### src/rtl/vga_grid_probe.sv
// vga_grid_probe
// Passive checker for a VGA stream (hsync/vsync plus 3-3-2 RGB). It rebuilds
// the raster position from the sync edges alone and checks line and frame
// timing against the configured totals. It holds a lock state once enough
// consecutive clean frames are seen. Once per frame it samples the colour at
// the centre of one selectable 8x8 grid cell.
//
// Ports
//   pixel_clk, reset_n        pixel clock, asynchronous active-low reset
//   hsync, vsync              active-low sync inputs
//   vgared/vgagreen/vgablue   3-3-2 colour; lags the syncs by PIPE_DELAY clocks
//   probe_x, probe_y          grid cell to sample; latched at each frame start
//   locked                    timing lock held
//   line_err, frame_err       one-cycle pulses on horizontal / vertical violations
//   frame_done                one-cycle pulse at each frame start
//   cell_valid, cell_color    one-cycle pulse when cell_color ({R,G,B}) updates
module vga_grid_probe #(
  parameter int H_TOTAL        = 800,
  parameter int H_SYNC         = 96,
  parameter int H_ACTIVE_START = 144,
  parameter int V_TOTAL        = 525,
  parameter int V_SYNC         = 2,
  parameter int V_ACTIVE_START = 35,
  parameter int PIPE_DELAY     = 1,
  parameter int LOCK_FRAMES    = 2
) (
  input  logic       pixel_clk,
  input  logic       reset_n,
  input  logic       hsync,
  input  logic       vsync,
  input  logic [2:0] vgared,
  input  logic [2:0] vgagreen,
  input  logic [1:0] vgablue,
  input  logic [6:0] probe_x,
  input  logic [6:0] probe_y,
  output logic       locked,
  output logic       line_err,
  output logic       frame_err,
  output logic       frame_done,
  output logic       cell_valid,
  output logic [2:0] cell_color
);

  localparam int CW = $clog2(LOCK_FRAMES + 1);

  typedef enum logic [1:0] {ST_SEARCH, ST_COUNT, ST_LOCKED} state_t;

  state_t          r_state, w_state_nxt;
  logic [CW-1:0]   r_lock_cnt, w_lock_cnt_nxt;
  logic            r_hs_q, r_vs_q;
  logic [9:0]      r_h_cnt, r_v_cnt;
  logic            r_h_armed, r_v_armed, r_vrise_pend;
  logic            r_clean, r_lock_thru;
  logic [7:0]      r_rgb;
  logic [6:0]      r_px, r_py;
  logic [2:0]      r_sample;
  logic            r_locked, r_line_err, r_frame_err, r_frame_done, r_cell_valid;
  logic [2:0]      r_cell_color;

  logic            w_hs_fall, w_hs_rise, w_vs_rise, w_frame_edge;
  logic            w_vrise_chk, w_line_err, w_frame_err, w_any_err;
  logic            w_locked_nxt, w_enter_search;
  logic [10:0]     w_x, w_y;
  logic            w_active, w_probe_hit, w_probe_ok;

  assign w_hs_fall    = r_hs_q & ~hsync;
  assign w_hs_rise    = ~r_hs_q & hsync;
  assign w_vs_rise    = ~r_vs_q & vsync;
  // A frame starts only when vsync is first seen low on an hsync falling edge.
  assign w_frame_edge = w_hs_fall & ~vsync & r_vs_q;

  assign w_line_err = r_h_armed &
                      ((w_hs_fall & (r_h_cnt != 10'(H_TOTAL - 1))) |
                       (w_hs_rise & (r_h_cnt != 10'(H_SYNC - 1))));

  // The end of vsync is judged on the line boundary where the rise is seen.
  // It may also be seen on a later boundary. By then v_cnt + 1 lines have
  // passed since the frame start.
  assign w_vrise_chk = w_hs_fall & (r_vrise_pend | (w_vs_rise & r_v_armed));
  assign w_frame_err = (w_frame_edge & r_v_armed & (r_v_cnt != 10'(V_TOTAL - 1))) |
                       (w_vrise_chk & (r_v_cnt != 10'(V_SYNC - 1)));
  assign w_any_err   = w_line_err | w_frame_err;

  // Position of the pixel held in r_rgb. That register and h_cnt both trail
  // the live inputs by one clock, so only the colour pipeline offset remains.
  // Negative results wrap high and fall outside the active window.
  assign w_x         = {1'b0, r_h_cnt} - 11'(H_ACTIVE_START + PIPE_DELAY);
  assign w_y         = {1'b0, r_v_cnt} - 11'(V_ACTIVE_START);
  assign w_active    = (w_x < 11'd640) & (w_y < 11'd480);
  assign w_probe_hit = w_active & (w_x == {1'b0, r_px, 3'b100}) &
                       (w_y == {1'b0, r_py, 3'b100});
  assign w_probe_ok  = (r_px < 7'd80) & (r_py < 7'd60);

  // NOTE: every signal driven here gets a default first, so no path leaves it
  // unassigned and no latch is inferred.
  always_comb begin
    w_state_nxt    = r_state;
    w_lock_cnt_nxt = r_lock_cnt;
    unique case (r_state)
      ST_SEARCH: begin
        if (w_frame_edge) begin
          w_state_nxt    = ST_COUNT;
          w_lock_cnt_nxt = '0;
        end
      end
      ST_COUNT: begin
        if (w_any_err) begin
          w_lock_cnt_nxt = '0;
        end else if (w_frame_edge && r_clean) begin
          if (r_lock_cnt == CW'(LOCK_FRAMES - 1)) begin
            w_state_nxt    = ST_LOCKED;
            w_lock_cnt_nxt = '0;
          end else begin
            w_lock_cnt_nxt = r_lock_cnt + CW'(1);
          end
        end
      end
      ST_LOCKED: begin
        if (w_any_err) w_state_nxt = ST_SEARCH;
      end
      default: w_state_nxt = ST_SEARCH;
    endcase
  end

  assign w_locked_nxt   = (w_state_nxt == ST_LOCKED);
  assign w_enter_search = (r_state != ST_SEARCH) & (w_state_nxt == ST_SEARCH);

  // NOTE: state is written with non-blocking assignments only. Every register
  // then samples pre-edge values, independent of statement order.
  always_ff @(posedge pixel_clk or negedge reset_n) begin
    if (!reset_n) begin
      r_state    <= ST_SEARCH;
      r_lock_cnt <= '0;
    end else begin
      r_state    <= w_state_nxt;
      r_lock_cnt <= w_lock_cnt_nxt;
    end
  end

  always_ff @(posedge pixel_clk or negedge reset_n) begin
    if (!reset_n) begin
      r_hs_q       <= 1'b1;
      r_vs_q       <= 1'b1;
      r_h_cnt      <= '0;
      r_v_cnt      <= '0;
      r_h_armed    <= 1'b0;
      r_v_armed    <= 1'b0;
      r_vrise_pend <= 1'b0;
      r_clean      <= 1'b0;
      r_lock_thru  <= 1'b0;
      r_rgb        <= '0;
      r_px         <= '0;
      r_py         <= '0;
      r_sample     <= '0;
      r_locked     <= 1'b0;
      r_line_err   <= 1'b0;
      r_frame_err  <= 1'b0;
      r_frame_done <= 1'b0;
      r_cell_valid <= 1'b0;
      r_cell_color <= '0;
    end else begin
      r_hs_q <= hsync;
      r_vs_q <= vsync;
      r_rgb  <= {vgared, vgagreen, vgablue};

      if (w_hs_fall)            r_h_cnt <= '0;
      else if (r_h_cnt != '1)   r_h_cnt <= r_h_cnt + 10'd1;

      if (w_hs_fall) begin
        if (!vsync && r_vs_q)   r_v_cnt <= '0;
        else if (r_v_cnt != '1) r_v_cnt <= r_v_cnt + 10'd1;
      end

      // The first edge after reset or loss of lock only arms its check.
      if (w_enter_search)              r_h_armed <= 1'b0;
      else if (w_hs_fall || w_hs_rise) r_h_armed <= 1'b1;

      if (w_enter_search) begin
        r_v_armed    <= 1'b0;
        r_vrise_pend <= 1'b0;
      end else begin
        if (w_frame_edge || w_vs_rise) r_v_armed <= 1'b1;
        if (w_hs_fall)                 r_vrise_pend <= 1'b0;
        else if (w_vs_rise && r_v_armed) r_vrise_pend <= 1'b1;
      end

      if (w_frame_edge)   r_clean <= 1'b1;
      else if (w_any_err) r_clean <= 1'b0;

      if (w_frame_edge)       r_lock_thru <= w_locked_nxt;
      else if (!w_locked_nxt) r_lock_thru <= 1'b0;

      if (w_frame_edge) begin
        r_px <= probe_x;
        r_py <= probe_y;
      end
      if (w_probe_hit) r_sample <= {|r_rgb[7:5], |r_rgb[4:2], |r_rgb[1:0]};

      r_locked     <= w_locked_nxt;
      r_line_err   <= w_line_err;
      r_frame_err  <= w_frame_err;
      r_frame_done <= w_frame_edge;
      r_cell_valid <= w_frame_edge & r_lock_thru & w_locked_nxt & w_probe_ok;
      if (w_frame_edge && r_lock_thru && w_locked_nxt && w_probe_ok)
        r_cell_color <= r_sample;
    end
  end

  assign locked     = r_locked;
  assign line_err   = r_line_err;
  assign frame_err  = r_frame_err;
  assign frame_done = r_frame_done;
  assign cell_valid = r_cell_valid;
  assign cell_color = r_cell_color;

endmodule

### config.mk
export PLATFORM = ihp-sg13g2
export DESIGN_NAME = vga_grid_probe
export DESIGN_NICKNAME = d
export VERILOG_FILES = /design/src/rtl/vga_grid_probe.sv
export SDC_FILE = /design/constraint.sdc
export NUM_CORES = 1
export LEC_CHECK = 0
export ABC_AREA = 1
export BUFFER_PORTS_ARGS = -buffer_cell sg13g2_buf_2
export CORE_ASPECT_RATIO = 0.75
export CORE_MARGIN = 22
export CORE_UTILIZATION = 39
export CTS_CLUSTER_SIZE = 8
export DETAILED_ROUTE_END_ITERATION = 8
export PLACE_DENSITY = 0.66
export SLEW_MARGIN = 40
export SYNTH_ARGS = -nofsm -noshare
export SYNTH_HDL_FRONTEND = slang
export SYNTH_SLANG_ARGS = --single-unit
### constraint.sdc
create_clock -name pixel_clk -period 2.6 [get_ports pixel_clk]
set_input_delay 0.65 -clock pixel_clk [delete_from_list [all_inputs] [get_ports pixel_clk]]
set_output_delay 0.65 -clock pixel_clk [all_outputs]
set_load 0.005 [all_outputs]
### Word-level counts from Yosys, hierarchy flattened

Index checks and enable logic that the tools add are counted.

* flip-flop bits (word level): 64
* logic and storage cells: 124

* add/subtract/negate cells: 5
* order comparisons: 4
* eq/ne operators: 15
* mux-type cells: 26
* bitwise gates (word level): 29
* reduce and logical (&&, ||, !) cells: 24

Operators by type and width (count)
* $mux 10: 4
* $ne 10x10->1 const B: 4
* $eq 11x10->1: 2
* $and 1x1->1: 21
* $add 10x1->10 const B: 2
* $mux 2: 9
* $reduce_bool 2->1: 7
* $lt 11x10->1 const B: 1
* $lt 11x9->1 const B: 1
* $mux 1: 11
* $sub 10x6->11 const B: 1
* $sub 10x8->11 const B: 1
* $ne 10x1->1 const B: 1
* $ne 10x7->1 const B: 1
* $lt 7x6->1 const B: 1
* $lt 7x7->1 const B: 1
* $logic_and 1x1->1: 6
* $pmux 2 s3: 1
* $reduce_or 3->1: 2
* $eq 2x1->1 const B: 2
* $eq 2x2->1 const B: 2
* $logic_not 2->1: 2
* $ne 2x2->1 const B: 2
* $not 1->1: 4
* 10 further kinds: 14

### Logic depth before layout (Yosys ltp)

Gate-level depths: netlist of the first run.

* depth after elaboration: 13
* mapped depth: 15
* gate-level depth less buffers: 15

### Worst setup path before layout of the first run

Ideal clock, no wire load.

* kind: in2reg
* start point: input port vsync
* end point: register r_cell_color[0], in the netlist cell_color[0]
* setup time: 0.129 ns
* data arrival time: 1.479 ns
* path slack: 0.993 ns
* stages: 10
* buffers on the path: 0
* cell sequence: nor2_1 nand2_1 inv_2 nand2_1 nor3_1 nand3_1 o21ai_1 nor2b_2 nand2_2 o21ai_1

* longest elaborated chain between the ends: 12

Ends and longest elaborated chain
* start: declaration: line 30 `input logic vsync,`
* $not 1->1 (*): line 70 `assign w_frame_edge = w_hs_fall & ~vsync & r_vs_q;`
* $and 1x1->1 (*) (2 in series): line 70
* named net w_frame_edge: line 60 `logic w_hs_fall, w_hs_rise, w_vs_rise, w_frame_edge;`
* $and 1x1->1 (2 in series): line 80 `assign w_frame_err = (w_frame_edge & r_v_armed & (r_v_cnt != 10'(V_TOTAL - 1))) |`
* $or 1x1->1: line 80
* $or 1x1->1: line 82 `assign w_any_err = w_line_err | w_frame_err;`
* $mux 2 (on tied branches): line 119, 107
* $pmux 2 s3 (*): line 99 `unique case (r_state)`
* $eq 2x2->1 (*): line 125 `assign w_locked_nxt = (w_state_nxt == ST_LOCKED);`
* named net w_locked_nxt: line 62 `logic w_locked_nxt, w_enter_search;`
* $logic_and 1x1->1 (*) (2 in series): line 204 `if (w_frame_edge && r_lock_thru && w_locked_nxt && w_probe_ok)`
* end signal: assignment: line 205 `r_cell_color <= r_sample;`
* end: declaration: line 58 `logic [2:0] r_cell_color;`

The timed path passes the listed nets; every way through them passes the cells marked *.
A chain may end at the register's enable or synchronous reset.

### Worst setup path in the final report of the first run

* start point: input port hsync
* end point: register r_cell_color[2], in the netlist cell_color[2]

* longest elaborated chain between the ends: 13

Ends and longest elaborated chain
* start: declaration: line 29 `input logic hsync,`
* $not 1->1 (*): line 66 `assign w_hs_fall = r_hs_q & ~hsync;`
* $and 1x1->1 (*): line 66
* $and 1x1->1 (*) (2 in series): line 70
* named net w_frame_edge: line 60
* $and 1x1->1 (2 in series): line 80
* $or 1x1->1: line 80
* $or 1x1->1: line 82
* $mux 2 (on tied branches): line 119, 107
* $pmux 2 s3 (*): line 99
* $eq 2x2->1 (*): line 125
* named net w_locked_nxt: line 62
* $logic_and 1x1->1 (*) (2 in series): line 204

Marked as above.

==> results.txt, run 1 <==
----------------------------------------------------
[Outcome]
  Result of the run ... complete, but fails checks
  Violations in the final reports ... max-fanout violations

[Global routing]
  Antenna violations before repair ... 0
  Congestion Overflow GR ... 0
  Gr usage total ... 5.24%
  Pin count of the biggest net entering global routing ... 17
  First-pass GRT wire length ... 16300 um
  Vias in the first global route ... 2732

[Clock network]
  Clock latency on the worst-skew pair ... 0.29 ns
  Clk pin slew, worst setup/hold paths ... 0.03 ns
  Number of H-tree branching levels ... 4
  Clk sink count ... 63
  Post-cts resize count ... 0
  Maximum clock path buffer count ... 2
  Number of buffers inserted by post-CTS setup repair ... 0
  Cts bufs inserted ... 17
  Number of hold buffers added after cts ... 0
  CTS tree ... built
  Clock Root Buffer ... sg13g2_buf_8

[Power and ir drop]
  Worst vdd rail ir drop ... 13100 uV
  Power density over cell area ... 431 nW/um^2
  Cell leakage power ... 502 nW

[Placed design]
  Dpl ws ... 0.604 ns
  Placed wire-length estimate after detailed placement ... 7970 um
  Cells after DPL ... 419
  IO buf count ... 33
  Routability cong. ... 0.477

[Synth]
  Syn avg cell area ... 15.2 um^2
  Synth warn ... 1
  Sequential fraction of the synthesis area ... 54.0%
  Synthesized flop and latch total ... 63
  Post-Syn Nets ... 401
  Synth Instances ... 375
  Synth unique cells ... 27
  Cell area after technology mapping ... 5720 um^2

[Finish]
  Final Core Density ... 48.0%
  Diode count ... 0
  Most common library cell in the layout ignoring fill and taps ... sg13g2_nand2_1
  Storage element area ... 3090 um^2
  Top library cells by usage in the layout, fill and taps aside ... 74 x sg13g2_nand2_1, 63 x sg13g2_dfrbpq_1, 46 x sg13g2_inv_1, 34 x sg13g2_nor2_1, 34 x sg13g2_nand3_1
  Final Instance Count excl. Fillers ... 437
  Area of the multi-input gates ... 2320 um^2
  Fraction of layout cells with a size suffix above 1 ... 16.0%
  Post-layout nets ... 464
  Final-layout fill cell count ... 848
  Synth-to-Final Area Change ... 19.8%

[STA]
  Total of endpoints with negative setup slack in the final report ... 0
  Slew at the pin closest to its max-slew limit ... 0.258 ns
  Worst clock skew on the final layout ... 0.00448 ns
  Number of max-slew violations in the final report ... 0
  Slew HR ... 89.7%
  Unrepaired setup endpoints after global routing ... false
  Pins over their fanout limit ... 1
  Final-report hold violation count ... 0
  Tcrit/Tclk final ... 66.0%
  Post-route setup slack ... 0.883 ns
  TNS Setup ... 0 ns
  Time the final worst path needs with I/O delays and setup ... 1.72 ns
  Fmax achieved ... 582 MHz

[Min path]
  Hold-critical path depth ... 2
  Worst Hold Endpoint ... r_lock_cnt[1]
  Hold Startpoint ... r_lock_cnt[1]
  Type of the worst min-delay path ... reg2reg

[Worst setup path]
  Reg-to-reg setup timing slack ... 1.13 ns
  Worst Path Class, Setup ... in2reg
  Kind of capture point of the worst setup path ... register
  Type of origin of the critical path ... input pin
  Worst Path Max Fanout ... 7
  Worst setup startpoint ... hsync
  CP max stage cell ... sg13g2_nor2_1
  Logic depth of the worst register-to-register path ... 10
  Arrival time of the worst setup path ... 1.88 ns
  R2r startpoint ... r_hs_q
  Destination of the worst register-to-register timing path ... cell_color[2]
  Cell Chain, Critical Path ... buf_2, nor2_1, nand2_1, inv_2, nand2_1, nor3_1, nand3_1, o21ai_1, nor2b_2, nand2_2, o21ai_1
  Required @ worst endpoint ... 2.76 ns
  Largest incremental delay on the critical path ... 0.18 ns

[Floorplan]
  Tapcells ... 0
  Die outline width ... 184 um
  Die Span Y ... 149 um
  Std-Cell Core Area ... 14300 um^2
  I/O pin count ... 34
  Core Rows ... 27
  Die area ... 27400 um^2
  Initial standard-cell utilization of the core ... 40.1%

[Drt]
  Sum of Metal4 wire segment lengths after detailed routing ... 116 um
  Routed length on Metal3 ... 4630 um
  Post-DRT Antenna Nets ... 0
  Wl on Metal2 ... 5330 um
  Starting DRC count in detailed routing ... 106
  Routed via count divided by cell count ... 5.88
  Drt total wl ... 10100 um
  Routed vias ... 2568
  Number of design rule violations left after detail routing ... 0
  Number of detailed-routing iterations run before antenna repair ... 4
  Post-DR wirelength/cell ... 23.1 um

[Run]
  Max-capacitance violation count ... 0

----------------------------------------------------
==> power breakdown <==
part	internal, mW	switching, mW	total [mW]
Sequential	1.42	0.0487	1.46
Clock	0.919	0.335	1.25
Combinational	0.103	0.132	0.235
==> synthesized netlist by cell type <==
cell type | number | area, um^2
sg13g2_xnor2_1 | 4 | 58.1
sg13g2_nand2_1 | 74 | 537
sg13g2_or2_1 | 1 | 9.07
sg13g2_a21o_1 | 3 | 38.1
sg13g2_buf_1 | 3 | 21.8
sg13g2_nor2b_1 | 5 | 45.4
sg13g2_nor4_1 | 5 | 54.4
sg13g2_and2_1 | 1 | 9.07
sg13g2_and3_1 | 1 | 12.7
sg13g2_nand4_1 | 6 | 65.3
sg13g2_mux2_1 | 8 | 145
sg13g2_nand3_1 | 34 | 308
sg13g2_buf_2 | 1 | 9.07
sg13g2_a22oi_1 | 2 | 21.7
sg13g2_nand2_2 | 8 | 87.1
sg13g2_nor2b_2 | 1 | 12.7
sg13g2_nand3b_1 | 1 | 12.7
sg13g2_o21ai_1 | 19 | 172
sg13g2_a21oi_1 | 29 | 263
sg13g2_nor2_1 | 34 | 247
sg13g2_nand2b_1 | 7 | 63.5
sg13g2_nor3_1 | 7 | 63.5
sg13g2_or3_1 | 2 | 25.4
sg13g2_nor2_2 | 6 | 65.3
sg13g2_dfrbpq_1 | 63 | 3090
sg13g2_inv_2 | 5 | 36.3
sg13g2_inv_1 | 45 | 245
==> metal layers <==
| metal | GRT usage, % | vias to the layer above | part of all wire [%] |
|---|---|---|---|
| Metal5 | 0 | - | 0 |
| Metal4 | 0.0840 | 0 | 1.2 |
| Metal2 | 12.2 | 1150 | 53 |
| Metal3 | 9.07 | 21 | 46 |
| Metal1 | - | 1397 | - |
==> state kept, by name, indices dropped and copies added (netlist names), 2 cells and up <==
name	cells
cell_color	3
r_h_cnt	10
r_lock_cnt	2
r_px	7
r_py	7
r_rgb	8
r_sample	3
r_v_cnt	10
==> worst max-delay path by stage <==
| stage | to | slack (ns) | cells after the start |
|---|---|---|---|
| after floorplan | cell_color[0] | 0.99 | 10 |
| after global placement | cell_color[0] | 0.62 | 11 |
| after detailed placement | cell_color[2] | 0.60 | 11 |
| after CTS | cell_color[2] | 0.90 | 11 |
| after global routing | cell_color[2] | 0.74 | 11 |
| final | cell_color[2] | 0.88 | 11 |
==> stage by stage <==
step	area, um^2	total power, mW	hold WS, ns
6_report	6850	2.95	0.269
5_1_grt	6850	3.05	0.281
4_1_cts	6850	2.97	0.273
3_5_place_dp	6090	1.71	0.265
3_3_place_gp	6090	1.70	0.263
2_1_floorplan	5720	1.62	0.246
==> critical path, delay by kind of cell <==
kind,cells,cell delay [ns]
AOI/OAI and AO/OA,2,0.15
buffers and inverters,2,0.16
and+or+nand+nor,7,0.91
==> cells by family (layout without fill, tap and decap cells) <==
logic type	count (synthesis)	after routing	synth area share [%]
AND/OR/NAND/NOR	193	193	28.3
flip-flops	63	63	54.0
buffers and inverters	54	116	5.46
AO/OA/AOI/OAI	53	53	8.67
XOR/XNOR	4	4	1.02
multiplexers	8	8	2.54
==> area by class of cell <==
| type | count | area share, % |
|---|---|---|
| sequential | 63 | 45.1 |
| multi-input combinational | 258 | 33.8 |
| clock inverter | 1 | 0.0795 |
| clock buffer | 17 | 10.9 |
| timing repair buffer | 48 | 5.96 |
| inverter | 50 | 4.11 |
Note: power is estimated with default switching activity, not from simulation.
==> run 2, diff against run 1 <==
==> constraint.sdc (replaced) <==
create_clock -name pixel_clk -period 1.8 [get_ports pixel_clk]
set_input_delay 0.45 -clock pixel_clk [delete_from_list [all_inputs] [get_ports pixel_clk]]
set_output_delay 0.45 -clock pixel_clk [all_outputs]
set_load 0.005 [all_outputs]
==> results.txt, run 2 (synthesized netlist as in run 1, its figures left out) <==
----------------------------------------------------
[STA]
  Slew HR ... 90.6%
  Tcrit/Tclk final ... 83.7%
  Post-Route Hold Slack ... 0.244 ns
  Unrepaired setup endpoints after global routing ... false
  Pins over their fanout limit ... 1
  Fmax achieved ... 663 MHz
  Final-report hold violation count ... 0
  Worst clock skew on the final layout ... 0.00956 ns
  Total of endpoints with negative setup slack in the final report ... 0
  Time the final worst path needs with I/O delays and setup ... 1.51 ns
  Number of max-slew violations in the final report ... 0
  Post-route setup slack ... 0.293 ns
  TNS Setup ... 0 ns
  Slew at the pin closest to its max-slew limit ... 0.236 ns

[Worst setup path]
  Arrival time of the worst setup path ... 1.66 ns
  Destination of the worst register-to-register timing path ... r_vrise_pend
  Worst setup startpoint ... r_h_cnt[2]
  Count of cell instances traversed by the critical path ... 9
  Type of origin of the critical path ... register
  Top delay family on crit path ... simple AND/OR/NAND/NOR gates
  Worst Path Max Fanout ... 4
  Kind of capture point of the worst setup path ... register
  CP max stage cell ... sg13g2_dfrbpq_1
  Crit path capture ... r_vrise_pend
  Largest incremental delay on the critical path ... 0.22 ns
  Cell Chain, Critical Path ... nand3_1, nor2_2, nand2_2, o21ai_1, a21o_1, nand2_1, inv_1, a21oi_1, nor3_1
  Required @ worst endpoint ... 1.95 ns
  Logic depth of the worst register-to-register path ... 9
  R2r startpoint ... r_h_cnt[2]
  Reg-to-reg setup timing slack ... 0.29 ns
  Buf/Inv on CP ... 1
  Worst Path Class, Setup ... reg2reg

[Clock network]
  Maximum clock path buffer count ... 2
  Cts bufs inserted ... 17
  Number of H-tree branching levels ... 4
  Number of buffers inserted by post-CTS setup repair ... 0
  Clk pin slew, worst setup/hold paths ... 0.03 ns
  Clock Root Buffer ... sg13g2_buf_8
  Clock latency on the worst-skew pair ... 0.29 ns
  Post-cts resize count ... 0
  Clk sink count ... 63
  CTS tree ... built
  Number of hold buffers added after cts ... 0

[Finish]
  Synth-to-Final Area Change ... 20.6%
  Top flop regs ... r_h_cnt (10), r_v_cnt (10), r_rgb (8)
  Final Core Density ... 48.4%
  Area of the multi-input gates ... 2320 um^2
  Storage element area ... 3090 um^2
  Top library cells by usage in the layout, fill and taps aside ... 74 x sg13g2_nand2_1, 63 x sg13g2_dfrbpq_1, 46 x sg13g2_inv_1, 35 x sg13g2_buf_2
  Fraction of layout cells with a size suffix above 1 ... 16.3%
  Final-layout fill cell count ... 838
  Most common library cell in the layout ignoring fill and taps ... sg13g2_nand2_1
  Post-layout nets ... 470
  Area of all placed cells without fillers ... 6890 um^2
  Final Instance Count excl. Fillers ... 443
  Diode count ... 0

[Min path]
  Hold Startpoint ... vgagreen[1]
  Type of the worst min-delay path ... in2reg
  Hold-critical path depth ... 1

[Placed design]
  Placed wire-length estimate after detailed placement ... 7780 um
  IO buf count ... 33
  Cell area reported after detailed placement ... 6140 um^2
  Cells after DPL ... 425
  Dpl ws ... 0.0368 ns
  Routability cong. ... 0.476

[Floorplan]
  Core Rows ... 27
  Die Span Y ... 149 um
  Tapcells ... 0
  Die outline width ... 184 um
  Die area ... 27400 um^2
  Initial standard-cell utilization of the core ... 40.1%
  I/O pin count ... 34
  Std-Cell Core Area ... 14300 um^2

[Drt]
  Number of design rule violations left after detail routing ... 0
  Drt total wl ... 9880 um
  Post-DRT Antenna Nets ... 0
  Post-DR wirelength/cell ... 22.3 um
  Starting DRC count in detailed routing ... 99
  Number of detailed-routing iterations run before antenna repair ... 4
  Routed vias ... 2575
  Routed via count divided by cell count ... 5.81

[Power and ir drop]
  Cell leakage power ... 502 nW
  Worst vdd rail ir drop ... 13100 uV
  Power consumption ... 4.28 mW
  Power density over cell area ... 621 nW/um^2

[Global routing]
  First-pass GRT wire length ... 16000 um
  Vias in the first global route ... 2698
  Pin count of the biggest net entering global routing ... 17
  Congestion Overflow GR ... 0
  Gr usage total ... 5.19%
  Antenna violations before repair ... 0

[Outcome]
  Violations in the final reports ... max-fanout violations
  Result of the run ... complete, but fails checks

[Run]
  Max-capacitance violation count ... 0

----------------------------------------------------
run 2: final cells by class:
type	instances	area share (%)
flip-flops and latches	63	44.8
multi-input cells	258	33.6
clock buffers	17	10.9
repair buffers	54	6.61
inverters	50	4.08
clock inverters	1	0.0789
run 2: power breakdown:
| part | total, mW | switching [mW] | internal (mW) |
|---|---|---|---|
| Clock | 1.83 | 0.499 | 1.33 |
| Combinational | 0.340 | 0.188 | 0.151 |
| Sequential | 2.11 | 0.0703 | 2.04 |
| Total | 4.28 | 0.758 | 3.52 |
run 2: worst min path at each step:
stage                     to  slack [ns]
6_report            r_rgb[3]        0.24
5_1_grt             r_rgb[6]        0.22
4_1_cts             r_rgb[7]        0.23
3_5_place_dp   r_lock_cnt[1]        0.27
3_3_place_gp   r_lock_cnt[1]        0.27
2_1_floorplan  r_lock_cnt[1]        0.25
run 2: routing by layer:
layer | up-vias | global-route usage (%) | wire, um
Metal1 | 1413 | - | -
Metal2 | 1138 | 11.6 | 5000
Metal3 | 24 | 9.37 | 4750
Metal4 | 0 | 0.0168 | 131
Metal5 | - | 0 | 0
